**src/rtl/subneg_ctrl_if.sv**
```systemverilog
// Memory bus and sub-datapath signals between subneg_ctrl (master) and its
// memory/sub neighbours (slave).
interface subneg_ctrl_if #(
  parameter int unsigned WIDTH  = 8,
  parameter int unsigned ADDR_W = 8
);
  logic [ADDR_W-1:0]       mem_addr;
  logic                    mem_re;
  logic                    mem_we;
  logic [WIDTH-1:0]        mem_wdata;
  logic [WIDTH-1:0]        mem_rdata;
  logic signed [WIDTH-1:0] sub_in1;
  logic signed [WIDTH-1:0] sub_in2;
  logic signed [WIDTH-1:0] sub_out;
  logic                    sub_neg;

  modport master (
    output mem_addr, mem_re, mem_we, mem_wdata, sub_in1, sub_in2,
    input  mem_rdata, sub_out, sub_neg
  );

  modport slave (
    input  mem_addr, mem_re, mem_we, mem_wdata, sub_in1, sub_in2,
    output mem_rdata, sub_out, sub_neg
  );
endinterface

```
**src/rtl/subneg_ctrl.sv**
```systemverilog
// SUBNEG fetch/execute sequencer: fetches {A, B, C}, computes
// mem[B] <= mem[B] - mem[A] through the external sub, branches to C on a
// negative result, halts on a taken branch to itself.
// Optional macro SUBNEG_ICOUNT_EN adds a 16-bit retired-instruction counter.
module subneg_ctrl #(
  parameter int unsigned WIDTH  = 8,
  parameter int unsigned ADDR_W = 8
) (
  input  logic           clk,
  input  logic           rst_n,
  input  logic           start,
  output logic           busy,
  output logic           halted,
  output logic [15:0]    icount,
  subneg_ctrl_if.master  bus
);

  typedef enum logic [2:0] {
    StIdle, StFetchA, StFetchB, StFetchC, StReadA, StReadB, StExec, StHalt
  } state_e;

  state_e            state_q, state_d;
  logic [ADDR_W-1:0] pc_q, pc_d;
  logic [ADDR_W-1:0] a_q, a_d;
  logic [ADDR_W-1:0] b_q, b_d;
  logic [ADDR_W-1:0] c_q, c_d;
  logic [WIDTH-1:0]  opa_q, opa_d;
  logic              start_acc;

  assign start_acc = ((state_q == StIdle) || (state_q == StHalt)) && start;

  // State and instruction registers.
  always_ff @(posedge clk or negedge rst_n) begin
    if (!rst_n) begin
      state_q <= StIdle;
      pc_q    <= '0;
      a_q     <= '0;
      b_q     <= '0;
      c_q     <= '0;
      opa_q   <= '0;
    end else begin
      state_q <= state_d;
      pc_q    <= pc_d;
      a_q     <= a_d;
      b_q     <= b_d;
      c_q     <= c_d;
      opa_q   <= opa_d;
    end
  end

  // Next state, operand capture and bus outputs; outputs decode from state so
  // an asynchronous reset silences the bus at once.
  always_comb begin
    state_d       = state_q;
    pc_d          = pc_q;
    a_d           = a_q;
    b_d           = b_q;
    c_d           = c_q;
    opa_d         = opa_q;
    bus.mem_addr  = '0;
    bus.mem_re    = 1'b0;
    bus.mem_we    = 1'b0;
    bus.mem_wdata = '0;
    bus.sub_in1   = '0;
    bus.sub_in2   = '0;
    case (state_q)
      StIdle, StHalt: begin
        if (start) begin
          state_d = StFetchA;
          pc_d    = '0;
        end
      end
      StFetchA: begin
        bus.mem_re   = 1'b1;
        bus.mem_addr = pc_q;
        state_d      = StFetchB;
      end
      StFetchB: begin
        bus.mem_re   = 1'b1;
        bus.mem_addr = pc_q + ADDR_W'(1);
        a_d          = bus.mem_rdata[ADDR_W-1:0];
        state_d      = StFetchC;
      end
      StFetchC: begin
        bus.mem_re   = 1'b1;
        bus.mem_addr = pc_q + ADDR_W'(2);
        b_d          = bus.mem_rdata[ADDR_W-1:0];
        state_d      = StReadA;
      end
      StReadA: begin
        bus.mem_re   = 1'b1;
        bus.mem_addr = a_q;
        c_d          = bus.mem_rdata[ADDR_W-1:0];
        state_d      = StReadB;
      end
      StReadB: begin
        bus.mem_re   = 1'b1;
        bus.mem_addr = b_q;
        opa_d        = bus.mem_rdata;
        state_d      = StExec;
      end
      StExec: begin
        // mem[B] arrives on mem_rdata this cycle and is written straight back.
        bus.sub_in1   = opa_q;
        bus.sub_in2   = bus.mem_rdata;
        bus.mem_we    = 1'b1;
        bus.mem_addr  = b_q;
        bus.mem_wdata = bus.sub_out;
        if (bus.sub_neg) begin
          pc_d    = c_q;
          state_d = (c_q == pc_q) ? StHalt : StFetchA;
        end else begin
          pc_d    = pc_q + ADDR_W'(3);
          state_d = StFetchA;
        end
      end
      default: state_d = StIdle;
    endcase
  end

  assign busy   = (state_q != StIdle) && (state_q != StHalt);
  assign halted = (state_q == StHalt);

`ifdef SUBNEG_ICOUNT_EN
  logic [15:0] icount_q, icount_d;

  // Retired-instruction counter: clears on accepted start, bumps per EXEC.
  always_comb begin
    icount_d = icount_q;
    if (start_acc) begin
      icount_d = '0;
    end else if (state_q == StExec) begin
      icount_d = icount_q + 16'd1;
    end
  end

  // Counter register.
  always_ff @(posedge clk or negedge rst_n) begin
    if (!rst_n) begin
      icount_q <= '0;
    end else begin
      icount_q <= icount_d;
    end
  end

  assign icount = icount_q;
`else
  logic unused_start_acc;
  assign unused_start_acc = start_acc;
  assign icount = '0;
`endif

endmodule
```
**src/flat_wrapper.sv**
```systemverilog
// flat-port wrapper written by rule: the top's interface ports become plain ports
module subneg_ctrl_flat 
#(
  parameter int unsigned WIDTH  = 8,
  parameter int unsigned ADDR_W = 8
)
  (clk, rst_n, start, busy, halted, icount, bus_mem_addr, bus_mem_re, bus_mem_we, bus_mem_wdata, bus_sub_in1, bus_sub_in2, bus_mem_rdata, bus_sub_out, bus_sub_neg);
  subneg_ctrl_if #(.WIDTH(WIDTH), .ADDR_W(ADDR_W)) bus_i ();
  input  logic clk;
  input  logic rst_n;
  input  logic start;
  output logic busy;
  output logic halted;
  output logic [15:0] icount;
  output wire logic [$bits(bus_i.mem_addr)-1:0] bus_mem_addr;
  output wire logic [$bits(bus_i.mem_re)-1:0] bus_mem_re;
  output wire logic [$bits(bus_i.mem_we)-1:0] bus_mem_we;
  output wire logic [$bits(bus_i.mem_wdata)-1:0] bus_mem_wdata;
  output wire logic [$bits(bus_i.sub_in1)-1:0] bus_sub_in1;
  output wire logic [$bits(bus_i.sub_in2)-1:0] bus_sub_in2;
  input wire logic [$bits(bus_i.mem_rdata)-1:0] bus_mem_rdata;
  input wire logic [$bits(bus_i.sub_out)-1:0] bus_sub_out;
  input wire logic [$bits(bus_i.sub_neg)-1:0] bus_sub_neg;
  assign bus_mem_addr = bus_i.mem_addr;
  assign bus_mem_re = bus_i.mem_re;
  assign bus_mem_we = bus_i.mem_we;
  assign bus_mem_wdata = bus_i.mem_wdata;
  assign bus_sub_in1 = bus_i.sub_in1;
  assign bus_sub_in2 = bus_i.sub_in2;
  assign bus_i.mem_rdata = bus_mem_rdata;
  assign bus_i.sub_out = bus_sub_out;
  assign bus_i.sub_neg = bus_sub_neg;
  subneg_ctrl #(.WIDTH(WIDTH), .ADDR_W(ADDR_W)) u_core (.clk(clk), .rst_n(rst_n), .start(start), .busy(busy), .halted(halted), .icount(icount), .bus(bus_i));
endmodule
```
**config.mk**
```make
export PLATFORM = asap7
export DESIGN_NAME = subneg_ctrl_flat
export DESIGN_NICKNAME = d
export VERILOG_FILES = /design/src/rtl/subneg_ctrl_if.sv /design/src/rtl/subneg_ctrl.sv /design/src/flat_wrapper.sv
export SDC_FILE = /design/constraint.sdc
export NUM_CORES = 1
export LEC_CHECK = 0
export BUFFER_PORTS_ARGS = -buffer_cell BUFx2_ASAP7_75t_R
export CAP_MARGIN = 20
export CORE_MARGIN = 1
export CORE_UTILIZATION = 56
export CORNER = WC
export CTS_CLUSTER_SIZE = 14
export DETAILED_ROUTE_END_ITERATION = 8
export PLACE_DENSITY = 0.82
export SETUP_SLACK_MARGIN = 30.0
export SLEW_MARGIN = 20
export SYNTH_ARGS = -nofsm -noshare
export SYNTH_HDL_FRONTEND = slang
export SYNTH_SLANG_ARGS = --single-unit
export TNS_END_PERCENT = 1
```
**constraint.sdc**
```tcl
# times in ps, capacitances in fF
create_clock -name clk -period 500 [get_ports clk]
set_clock_uncertainty 20 [all_clocks]
set_input_delay 50 -clock clk [delete_from_list [all_inputs] [get_ports clk]]
set_output_delay 50 -clock clk [all_outputs]
set_load 5 [all_outputs]
```
## Word-level counts from Yosys, hierarchy flattened

Cells that the tools add are included.

| storage, ports and cells | value |
|---|---|
| word-level logic and storage cells | 40 |
| input port bits | 20 |
| output and inout port bits | 52 |
| register bits | 43 |

| operators by class | value |
|---|---|
| equal/unequal tests | 10 |
| reductions and logical operators | 8 |
| muxes and demuxes | 13 |
| add/subtract/negate cells | 3 |

Operator list:

| kind | number |
|---|---|
| $mux W8 | 5 |
| $pmux W8 S5 | 1 |
| $pmux W3 S7 | 1 |
| $add A8 B2 Y8 const B | 2 |
| $pmux W8 S2 | 1 |
| $eq A3 B3 Y1 const B | 4 |
| $mux W3 | 3 |
| $add A8 B1 Y8 const B | 1 |
| $eq A8 B8 Y1 | 1 |
| $eq A3 B2 Y1 const B | 2 |
| $reduce_or A5 Y1 | 1 |
| $reduce_or A2 Y1 | 2 |
| $eq A3 B1 Y1 const B | 1 |
| $logic_not A3 Y1 | 1 |
| $ne A3 B3 Y1 const B | 1 |
| $reduce_bool A3 Y1 | 1 |
| $mux W1 | 2 |
| $ne A2 B2 Y1 const B | 1 |
| $reduce_and A2 Y1 | 1 |
| $reduce_bool A2 Y1 | 1 |
| $logic_and A1 B1 Y1 | 1 |

## Longest topological paths before layout

Gate-level depths: netlist of the first run.

| logic depth | value |
|---|---|
| word-level depth | 4 |
| depth in mapped cells | 8 |

## Least setup slack after synthesis of the first run

Ideal clock, no wire load.

| timing path | value |
|---|---|
| kind | flip-flop to output port |
| start | register u_core.state_q[2] |
| end | output bus_mem_addr[2] |
| slack | 51.1 ps |
| cell stages (with the launch flop) | 6 |
| arrival time | 378.9 ps |
| cell sequence | DFFASRHQNx1 BUFx2 AND3x1 BUFx3 AO222x2 AO221x1 |

| between the ends | value |
|---|---|
| longest elaborated chain between the ends | 3 |

Ends and longest elaborated chain:

| item | line | text |
|---|---|---|
| start, declared | subneg_ctrl.sv:22 | `state_e state_q, state_d;` |
| start signal, assigned | subneg_ctrl.sv:35 | `state_q <= StIdle;` |
| start signal, assigned | subneg_ctrl.sv:42 | `state_q <= state_d;` |
| $eq A3 B3 Y1 | subneg_ctrl.sv:66 | `case (state_q)` |
| $reduce_or A2 Y1 (no source line) | -- |  |
| $pmux W8 S5 (*) | subneg_ctrl.sv:66 |  |
| end, declared | flat_wrapper.sv:15 | `output wire logic [$bits(bus_i.mem_addr)-1:0] bus_mem_addr;` |

Every way passes the cells marked *; elsewhere a longest branch is shown, timed or not.

## Worst setup path after layout of the first run

Ends and elaborated chain as after synthesis.

==> impl_metrics.json, run 1 <==
{
  "status": "finished, violations left",
  "violations": "setup timing",
  "die_h_microns": 10.9,
  "p_switching_uw": 265,
  "crit_path_start_kind": "register",
  "drtIter0Drc": 139,
  "grt_max_degree": 27,
  "yosys.area.top_type_share": 0.366,
  "layout.area.seq_sq_um": 16.3,
  "clk_pin_slew_ps": 61,
  "finalWorstSetupSlack_ps": -45.1,
  "fillers": 449,
  "finalWirelength_microns": 1070,
  "grt_pass1_vias": 3378,
  "m2_length_microns": 352,
  "route.detailed.drc": 0,
  "rows": 32,
  "dp_hpwl_microns": 796,
  "final_common_cell": "BUFx2",
  "synth_area_leader_cell": "DFFASRHQNx1",
  "hold_depth": 4,
  "critPathSlowestCell": "DFFASRHQNx1",
  "coreArea_sq_um": 76.5,
  "finalSetupViolCount": 17,
  "clk_latency_ps": 84,
  "r2r_cells": 6,
  "ant_nets": 0,
  "slowest_delay_ps": 126,
  "ios": 72,
  "ys_ff_latch": 43,
  "ff2ff_setup_slack_ps": 46,
  "portBuffers": 55,
  "synth-seq-area-share": 0.366,
  "drv_slew": 0,
  "via_count": 3720,
  "multiInputGateArea_sq_um": 23.2,
  "topRoutingLayerUsed": "M5",
  "yosysUniqueCellTypes": 37,
  "cts_root_buffer": "BUFx2",
  "synthFlopType": "DFFASRHQNx1",
  "place_inst": 499,
  "m3_length_microns": 524,
  "cap_violations": 0,
  "seq_power_share": 0.285,
  "power.density_nw_per_um2": 11000,
  "synthArstFlopShare": 1.00,
  "worst-path-max-fanout": 6,
  "clkPwrFrac": 0.073,
  "min_from": "start",
  "drtPass1Iterations": 4,
  "clock_sinks": 43,
  "clk_path_buf_depth": 2,
  "viasPerCell": 7.07,
  "gp_congestion": 0.583,
  "min_to": "u_core.state_q[0]",
  "post_synth.cell_area_avg_sq_um": 0.129,
  "power_uw": 585,
  "hold_slack_ps": 4.63,
  "drive_gt1_frac": 0.385,
  "hp-class": "in2reg",
  "swShare": 0.452,
  "synthCells": 345,
  "yosysWarnings": 1,
  "cts_tree": "done",
  "yosys-top-cells-area": "DFFASRHQNx1, AND3x1, NAND2x1",
  "grt_usage": 0.110,
  "instances_no_fill": 526,
  "endpoint_kind": "output pin",
  "required_ps": 430,
  "crit_path_frequent_cell": "BUFx3",
  "pre_cts_ws_ps": 25.3,
  "area_growth_pct": 20.0,
  "critical_path_class": "reg2out",
  "die-area_sq_um": 119,
  "timing.final.crit_share": 1.09,
  "htreeDepth": 2,
  "p_leak_nw": 561,
  "rsz0062_at_grt": "true",
  "combinationalPowerShare": 0.642,
  "setup_tns_ps": -434,
  "relSlewSlack": 0.425,
  "tightest_slew_ps": 184,
  "mostFrequentLayoutCells": "BUFx2, DFFASRHQNx1, TIEHIx1, NAND2x1, AND3x1",
  "path_cells": "BUFx3, NOR2x2, NAND2x1, INVx2, AO222x2, AO221x1, BUFx3",
  "cts_buffers": 5,
  "drt-wirelength-per-cell_microns": 2.03,
  "finalHoldViolCount": 0,
  "power.internal_uw": 320,
  "initial_utilization": 0.582,
  "r2r_end": "u_core.c_q[5]",
  "ir_drop_uv": 2980,
  "r2r-start": "u_core.state_q[0]",
  "antenna_cells": 0,
  "routed-wl-m4_microns": 162,
  "cp.arrival_ps": 475,
  "die_w_microns": 10.9,
  "grt_pass1_wl_microns": 1700,
  "post-route-min-period_ps": 545,
  "finalNetCount": 481,
  "max_freq_ghz": 1.83,
  "syn_area_sq_um": 44.5,
  "grt.overflow.total": 0
}
cell usage after synthesis, types with 2 or more instances:
cell,count
OAI21x1,9
BUFx2,34
OR2x2,4
AND2x2,8
AO222x2,2
NAND2x1,33
OR5x2,2
OR4x1,6
DFFASRHQNx1,43
NOR2x1,20
AO32x1,4
OR3x1,9
OA22x2,2
AOI21x1,2
XOR2x2,9
OAI22x1,4
INVx2,2
INVx1,26
AND3x1,34
AO21x1,24
BUFx6f,4
AND4x1,3
BUFx3,8
OA21x2,26
AO221x1,8
OA211x2,8
through the flow:
step                      area (sq um)   util
final                             53.5  0.699
after global routing              53.5  0.699
after CTS                         53.3  0.696
after detailed placement          51.0  0.667
after global placement            51.0  0.667
after floorplan                   47.0      -
state kept, by name (all words and copies together), names as in the netlist:
name            count
u_core.opa_q        8
u_core.c_q          8
u_core.state_q      3
u_core.a_q          8
u_core.pc_q         8
u_core.b_q          8
what timing repair did:
action                                 4_1_cts  5_1_grt
setup endpoints to repair                   36       36
setup buffers                                6        0
hold buffers                                12        1
pin swaps                                    2        0
endpoints found under the hold margin       55        1
resized for setup                           13        5
metal layers:
layer | vias to the layer above | global-route usage
M1 | 1346 | -
M2 | 1987 | 0.252
M3 | 357 | 0.222
M4 | 30 | 0.0381
M5 | 0 | 0.0229
M6 | 0 | 0
M7 | - | 0
critical path, delay by kind of cell (launching register included):
family | cells | cell delay, ps
AOI/OAI and AO/OA | 2 | 116
and+or+nand+nor | 2 | 43
DFF | 1 | 126
buffers and inverters | 3 | 106
power by group through the flow:
stage,clock (mW),combinational (mW),sequential (mW)
global route,0.0450,0.390,0.169
CTS,0.0429,0.372,0.166
floorplan,0,0.315,0.161
finish,0.0425,0.376,0.167
global placement,0,0.355,0.169
detailed placement,0,0.360,0.170
area by class of cell:
class,count,area share
Multi-Input combinational cell,226,0.434
Sequential cell,43,0.305
Timing Repair Buffer,98,0.140
Tie cell,59,0.0483
Tap cell,64,0.0349
Inverter,28,0.0243
Clock buffer,6,0.0101
Clock inverter,2,0.00355
how the worst max path moves through the flow:
| stage | cells after the start | to | slack [ps] | startpoint |
|---|---|---|---|---|
| floorplan | 5 | bus_mem_addr[2] | 51 | u_core.state_q[2] |
| global placement | 5 | bus_mem_addr[2] | 30 | u_core.state_q[2] |
| detailed placement | 5 | bus_mem_addr[2] | 25 | u_core.state_q[2] |
| CTS | 6 | bus_mem_addr[0] | -42 | u_core.state_q[2] |
| global route | 6 | bus_mem_addr[0] | -60 | u_core.state_q[2] |
| finish | 7 | bus_mem_addr[2] | -45 | u_core.state_q[2] |
kinds of logic (layout without fill, tap and decap cells):
logic type / count (synthesis) / count (layout) / share of synthesized area
compound gates: 91 / 91 / 0.227
xor+xnor: 11 / 11 / 0.0399
buf+inv: 74 / 134 / 0.113
flops: 43 / 43 / 0.366
other cells: 2 / 59 / 0.00196
simple gates: 124 / 124 / 0.252
(Power assumes the default switching activity.)
==> run 2, diff against run 1 <==
--- a/config.mk
+++ b/config.mk
@@ -12,7 +12,7 @@
 export CORNER = WC
 export CTS_CLUSTER_SIZE = 14
 export DETAILED_ROUTE_END_ITERATION = 8
-export PLACE_DENSITY = 0.82
+export PLACE_DENSITY = 0.81
 export SETUP_SLACK_MARGIN = 30.0
 export SLEW_MARGIN = 20
 export SYNTH_ARGS = -nofsm -noshare
==> run 2 against run 1 <==
  * Via count rose by 2.4%
  * Fmax rose by 2.5%
  * The run still ends with setup timing unresolved
  * Highest routed layer unchanged
  * Sequential share of layout area fell by 0.92 points
  * Largest cell class unchanged
  * Critical path type unchanged
  * Die area did not move
==> impl_metrics.json, run 2 (synthesis gave the netlist of run 1 again) <==
{
  "cts_buffers": 5,
  "finalWorstSetupSlack_ps": -31.9,
  "hold_depth": 3,
  "cts_tree": "done",
  "grt_usage": 0.109,
  "hp-class": "in2reg",
  "mostFrequentLayoutCells": "BUFx2, DFFASRHQNx1, TIEHIx1, AND3x1, NAND2x1",
  "drtPass1Iterations": 4,
  "grt_max_degree": 24,
  "finalNetCount": 492,
  "fillers": 413,
  "ff2ff_setup_slack_ps": 54,
  "clk_latency_ps": 87,
  "power.density_nw_per_um2": 11000,
  "slowest_delay_ps": 112,
  "required_ps": 430,
  "grt.overflow.total": 0,
  "cap_violations": 0,
  "htreeDepth": 2,
  "drv_slew": 0,
  "m3_length_microns": 505,
  "max_freq_ghz": 1.88,
  "clock_sinks": 43,
  "routed-wl-m4_microns": 169,
  "m2_length_microns": 368,
  "grt_pass1_vias": 3345,
  "finalWirelength_microns": 1080,
  "dp_hpwl_microns": 766,
  "setup_tns_ps": -218,
  "critPathSlowestCell": "DFFASRHQNx1",
  "status": "finished, violations left",
  "power_uw": 605,
  "timing.final.crit_share": 1.06,
  "finalHoldViolCount": 0,
  "drtIter0Drc": 78,
  "ir_drop_uv": 3030,
  "drive_gt1_frac": 0.402,
  "die-area_sq_um": 119,
  "die_w_microns": 10.9,
  "fin_area_sq_um": 55.1,
  "worst-path-max-fanout": 10,
  "violations": "setup timing",
  "rsz0062_at_grt": "true",
  "via_count": 3809,
  "p_leak_nw": 600,
  "finalSetupViolCount": 9,
  "initial_utilization": 0.582,
  "drt-wirelength-per-cell_microns": 2.01,
  "portBuffers": 55,
  "post-route-min-period_ps": 532,
  "ant_nets": 0,
  "rows": 32,
  "r2r_cells": 5,
  "pre_cts_ws_ps": 49.3,
  "cts_root_buffer": "BUFx2",
  "relSlewSlack": 0.506,
  "die_h_microns": 10.9,
  "coreArea_sq_um": 76.5,
  "viasPerCell": 7.09,
  "cp.arrival_ps": 462,
  "endpoint_kind": "output pin",
  "final_common_cell": "BUFx2",
  "area_growth_pct": 23.7,
  "critical_path_class": "reg2out",
  "post_dp_cell_area_sq_um": 50.9,
  "ios": 72,
  "gp_congestion": 0.591,
  "route.detailed.drc": 0,
  "tightest_slew_ps": 158,
  "clk_pin_slew_ps": 72,
  "clk_path_buf_depth": 2,
  "hold_slack_ps": 2.67,
  "grt_pass1_wl_microns": 1690,
  "path_cells": "BUFx10, INVx3, AND3x2, AO222x2, AO221x1, BUFx3",
  "antenna_cells": 0,
  "crit_path_start_kind": "register"
}
## run 2: metal layers
metal | part of all wire | global-route usage
M7 | 0 | 0
M6 | 0 | 0
M5 | 0.034 | 0.0351
M4 | 0.16 | 0.0458
M3 | 0.47 | 0.204
M2 | 0.34 | 0.253
## run 2: per-stage QoR
step	instances	util
2_1_floorplan	402	-
3_3_place_gp	495	0.665
3_5_place_dp	495	0.665
4_1_cts	528	0.708
5_1_grt	537	0.720
6_report	537	0.720
## run 2: critical path: cells and delay by family (launching register included)
kind                   cells  cell delay [ps]
DFF                        1              112
and+or+nand+nor            1               40
AOI/OAI and AO/OA          2              113
buffers and inverters      3              106
## run 2: final timing paths
path	startpoint	endpoint
max	u_core.state_q[1]	bus_mem_addr[2]
min in group asynchronous	rst_n	u_core.c_q[0]
min reg2reg	u_core.a_q[2]	u_core.a_q[2]
max in group asynchronous	rst_n	u_core.state_q[0]
min	bus_mem_rdata[5]	u_core.opa_q[5]
max reg2reg	u_core.state_q[2]	u_core.state_q[1]
## run 2: report_power, final
group / internal [mW] / total (mW) / switching (mW)
clock: 0.0112 / 0.0403 / 0.0292
combinational: 0.189 / 0.398 / 0.209
sequential: 0.133 / 0.166 / 0.0335
## run 2: cell type report
type / instances / area (sq um) / area share
clock buffers: 5 / 0.365 / 0.00661
clock inverters: 3 / 0.292 / 0.00529
inverters: 28 / 1.30 / 0.0235
multi-input cells: 226 / 23.3 / 0.422
flip-flops and latches: 43 / 16.3 / 0.296
well taps: 64 / 1.87 / 0.0339
tie cells: 59 / 2.58 / 0.0468
repair buffers: 109 / 9.14 / 0.166
## run 2: timing repair
action	4_1_cts	5_1_grt
setup buffers	9	3
endpoints found under the setup margin	36	36
gates cloned	2	0
hold buffers	14	6
endpoints found under the hold margin	54	8
gates resized for setup	32	8
pin swaps	6	2
==> run 3, diff against run 2 <==
--- a/config.mk
+++ b/config.mk
@@ -12,6 +12,7 @@
 export CORNER = WC
 export CTS_CLUSTER_SIZE = 14
 export DETAILED_ROUTE_END_ITERATION = 8
+export HOLD_SLACK_MARGIN = 10.0
 export PLACE_DENSITY = 0.81
 export SETUP_SLACK_MARGIN = 30.0
 export SLEW_MARGIN = 20
==> run 3 against run 2 <==
  * The run still ends with setup timing unresolved
  * Clock power is essentially flat
  * Total power rose by 0.30%
  * Via count about the same
  * Sequential power barely moved
  * Combinational power is essentially flat
  * Register-to-register slack hardly changed
  * Die area is the same
  * Clock-buffer cell count unchanged
  * Global-route usage up 0.41 points
  * Largest cell class unchanged
==> impl_metrics.json, run 3 (synthesis gave the netlist of run 1 again) <==
{
  "status": "finished, violations left",
  "violations": "setup timing",
  "rsz0062_at_grt": "true",
  "die_w_microns": 10.9,
  "drt-wirelength-per-cell_microns": 2.08,
  "finalWirelength_microns": 1120,
  "post-route-min-period_ps": 531,
  "grt_usage": 0.113,
  "portBuffers": 55,
  "die-area_sq_um": 119,
  "finalWorstSetupSlack_ps": -31.4,
  "path_cells": "BUFx3, NOR2x2, NAND2x2, INVx2, AO222x2, AO221x1, BUFx3",
  "worst-path-max-fanout": 4,
  "clock_sinks": 43,
  "finalNetCount": 495,
  "timing.final.crit_share": 1.06,
  "finalHoldViolCount": 0,
  "drtIter0Drc": 72,
  "htreeDepth": 2,
  "power.internal_uw": 334,
  "initial_utilization": 0.582,
  "coreArea_sq_um": 76.5,
  "p_switching_uw": 272,
  "finalSetupViolCount": 8,
  "clkPwrFrac": 0.066,
  "cts_buffers": 5,
  "hp-class": "in2reg",
  "antenna_cells": 0,
  "grt_max_degree": 24,
  "slowest_delay_ps": 124,
  "drv_slew": 0,
  "combinationalPowerShare": 0.659,
  "grt.overflow.total": 0,
  "ant_nets": 0,
  "grt_pass1_wl_microns": 1740,
  "power_uw": 607,
  "dp_hpwl_microns": 766,
  "area_growth_pct": 24.3,
  "required_ps": 430,
  "drive_gt1_frac": 0.405,
  "critPathSlowestCell": "DFFASRHQNx1",
  "drtPass1Iterations": 4,
  "fin_util": 0.724,
  "p_leak_nw": 605,
  "crit_path_start_kind": "register",
  "mostFrequentLayoutCells": "BUFx2, DFFASRHQNx1, TIEHIx1, AND3x1, NAND2x1",
  "critical_path_class": "reg2out",
  "max_freq_ghz": 1.88,
  "via_count": 3810,
  "viasPerCell": 7.06,
  "ios": 72,
  "clk_latency_ps": 86,
  "swShare": 0.449,
  "cp.arrival_ps": 461,
  "ir_drop_uv": 3030,
  "clk_pin_slew_ps": 69,
  "cts_tree": "done",
  "critPathBufInv": 3,
  "gp_congestion": 0.591,
  "cp_top_family": "flip-flops",
  "setup_tns_ps": -206,
  "tightest_slew_ps": 163,
  "cap_violations": 0,
  "seq_power_share": 0.274,
  "grt_pass1_vias": 3420,
  "route.detailed.drc": 0,
  "cts_root_buffer": "BUFx2",
  "final_common_cell": "BUFx2",
  "relSlewSlack": 0.490,
  "crit_path_frequent_cell": "BUFx3",
  "power.density_nw_per_um2": 11000,
  "endpoint_kind": "output pin",
  "clk_path_buf_depth": 2,
  "die_h_microns": 10.9,
  "rows": 32
}
run 3: changes by cell type in the layout (fill, tap and decap cells not counted):
cell and change:
BUFx2 +3, BUFx4f -1, BUFx6f +1
run 3: cell type report:
type                            count  area [sq um]
Clock buffer                        5         0.365
Multi-Input combinational cell    226          23.3
Inverter                           28          1.30
Clock inverter                      3         0.292
Timing Repair Buffer              112          9.39
Tap cell                           64          1.87
Tie cell                           59          2.58
Fill cell                         408          21.2
Sequential cell                    43          16.3
run 3: final timing paths:
check | startpoint | depth (start not counted) | endpoint | slack (ps)
max in group asynchronous | rst_n | 5 | u_core.state_q[0] | 354
min in group asynchronous | rst_n | 5 | u_core.c_q[0] | 29
worst max register to register | u_core.state_q[2] | 5 | u_core.state_q[1] | 53
worst min-delay path | bus_mem_rdata[3] | 4 | u_core.b_q[3] | 13
worst min register to register | u_core.a_q[0] | 1 | u_core.a_q[0] | 64
worst max-delay path | u_core.state_q[2] | 7 | bus_mem_addr[2] | -31
run 3: layer usage:
layer  up-vias  GRT usage  routed length [microns]
M1        1374          -                        -
M2        1994      0.258                      358
M3         390      0.220                      533
M4          52     0.0428                      179
M5           0     0.0354                       50
M6           0          0                        0
M7           -          0                        0
run 3: repair_timing:
action | in CTS | in global routing
setup buffers | 9 | 3
gates cloned | 2 | 0
resized for setup | 32 | 9
hold buffers | 23 | 0
pin swaps | 6 | 2
endpoints found under the hold margin | 58 | 0
setup endpoints to repair | 36 | 36
run 3: worst reg2reg max path, stage delays in order (launching register included):
cell and delay (ps):
DFFASRHQNx1 130, BUFx2 64, OR2x2 52, OR3x1 64, OA33x2 69, NAND2x1 23
run 3: metrics by stage:
stage               area [sq um]  hold WS, ps  setup WS [ps]  std cells
finish                      55.4         13.1          -31.4        540
global placement            50.9         63.4           55.3        495
global route                55.4         12.8          -47.6        540
detailed placement          50.9         64.9           49.3        495
CTS                         54.8         12.5          -34.2        537
floorplan                   47.0         1.75           51.1        402
run 3: power by group through the flow:
stage / registers, mW / logic (mW) / clock network, mW
finish: 0.167 / 0.400 / 0.0402
global route: 0.169 / 0.414 / 0.0421
CTS: 0.166 / 0.389 / 0.0403
detailed placement: 0.168 / 0.359 / 0
global placement: 0.167 / 0.356 / 0
floorplan: 0.161 / 0.315 / 0
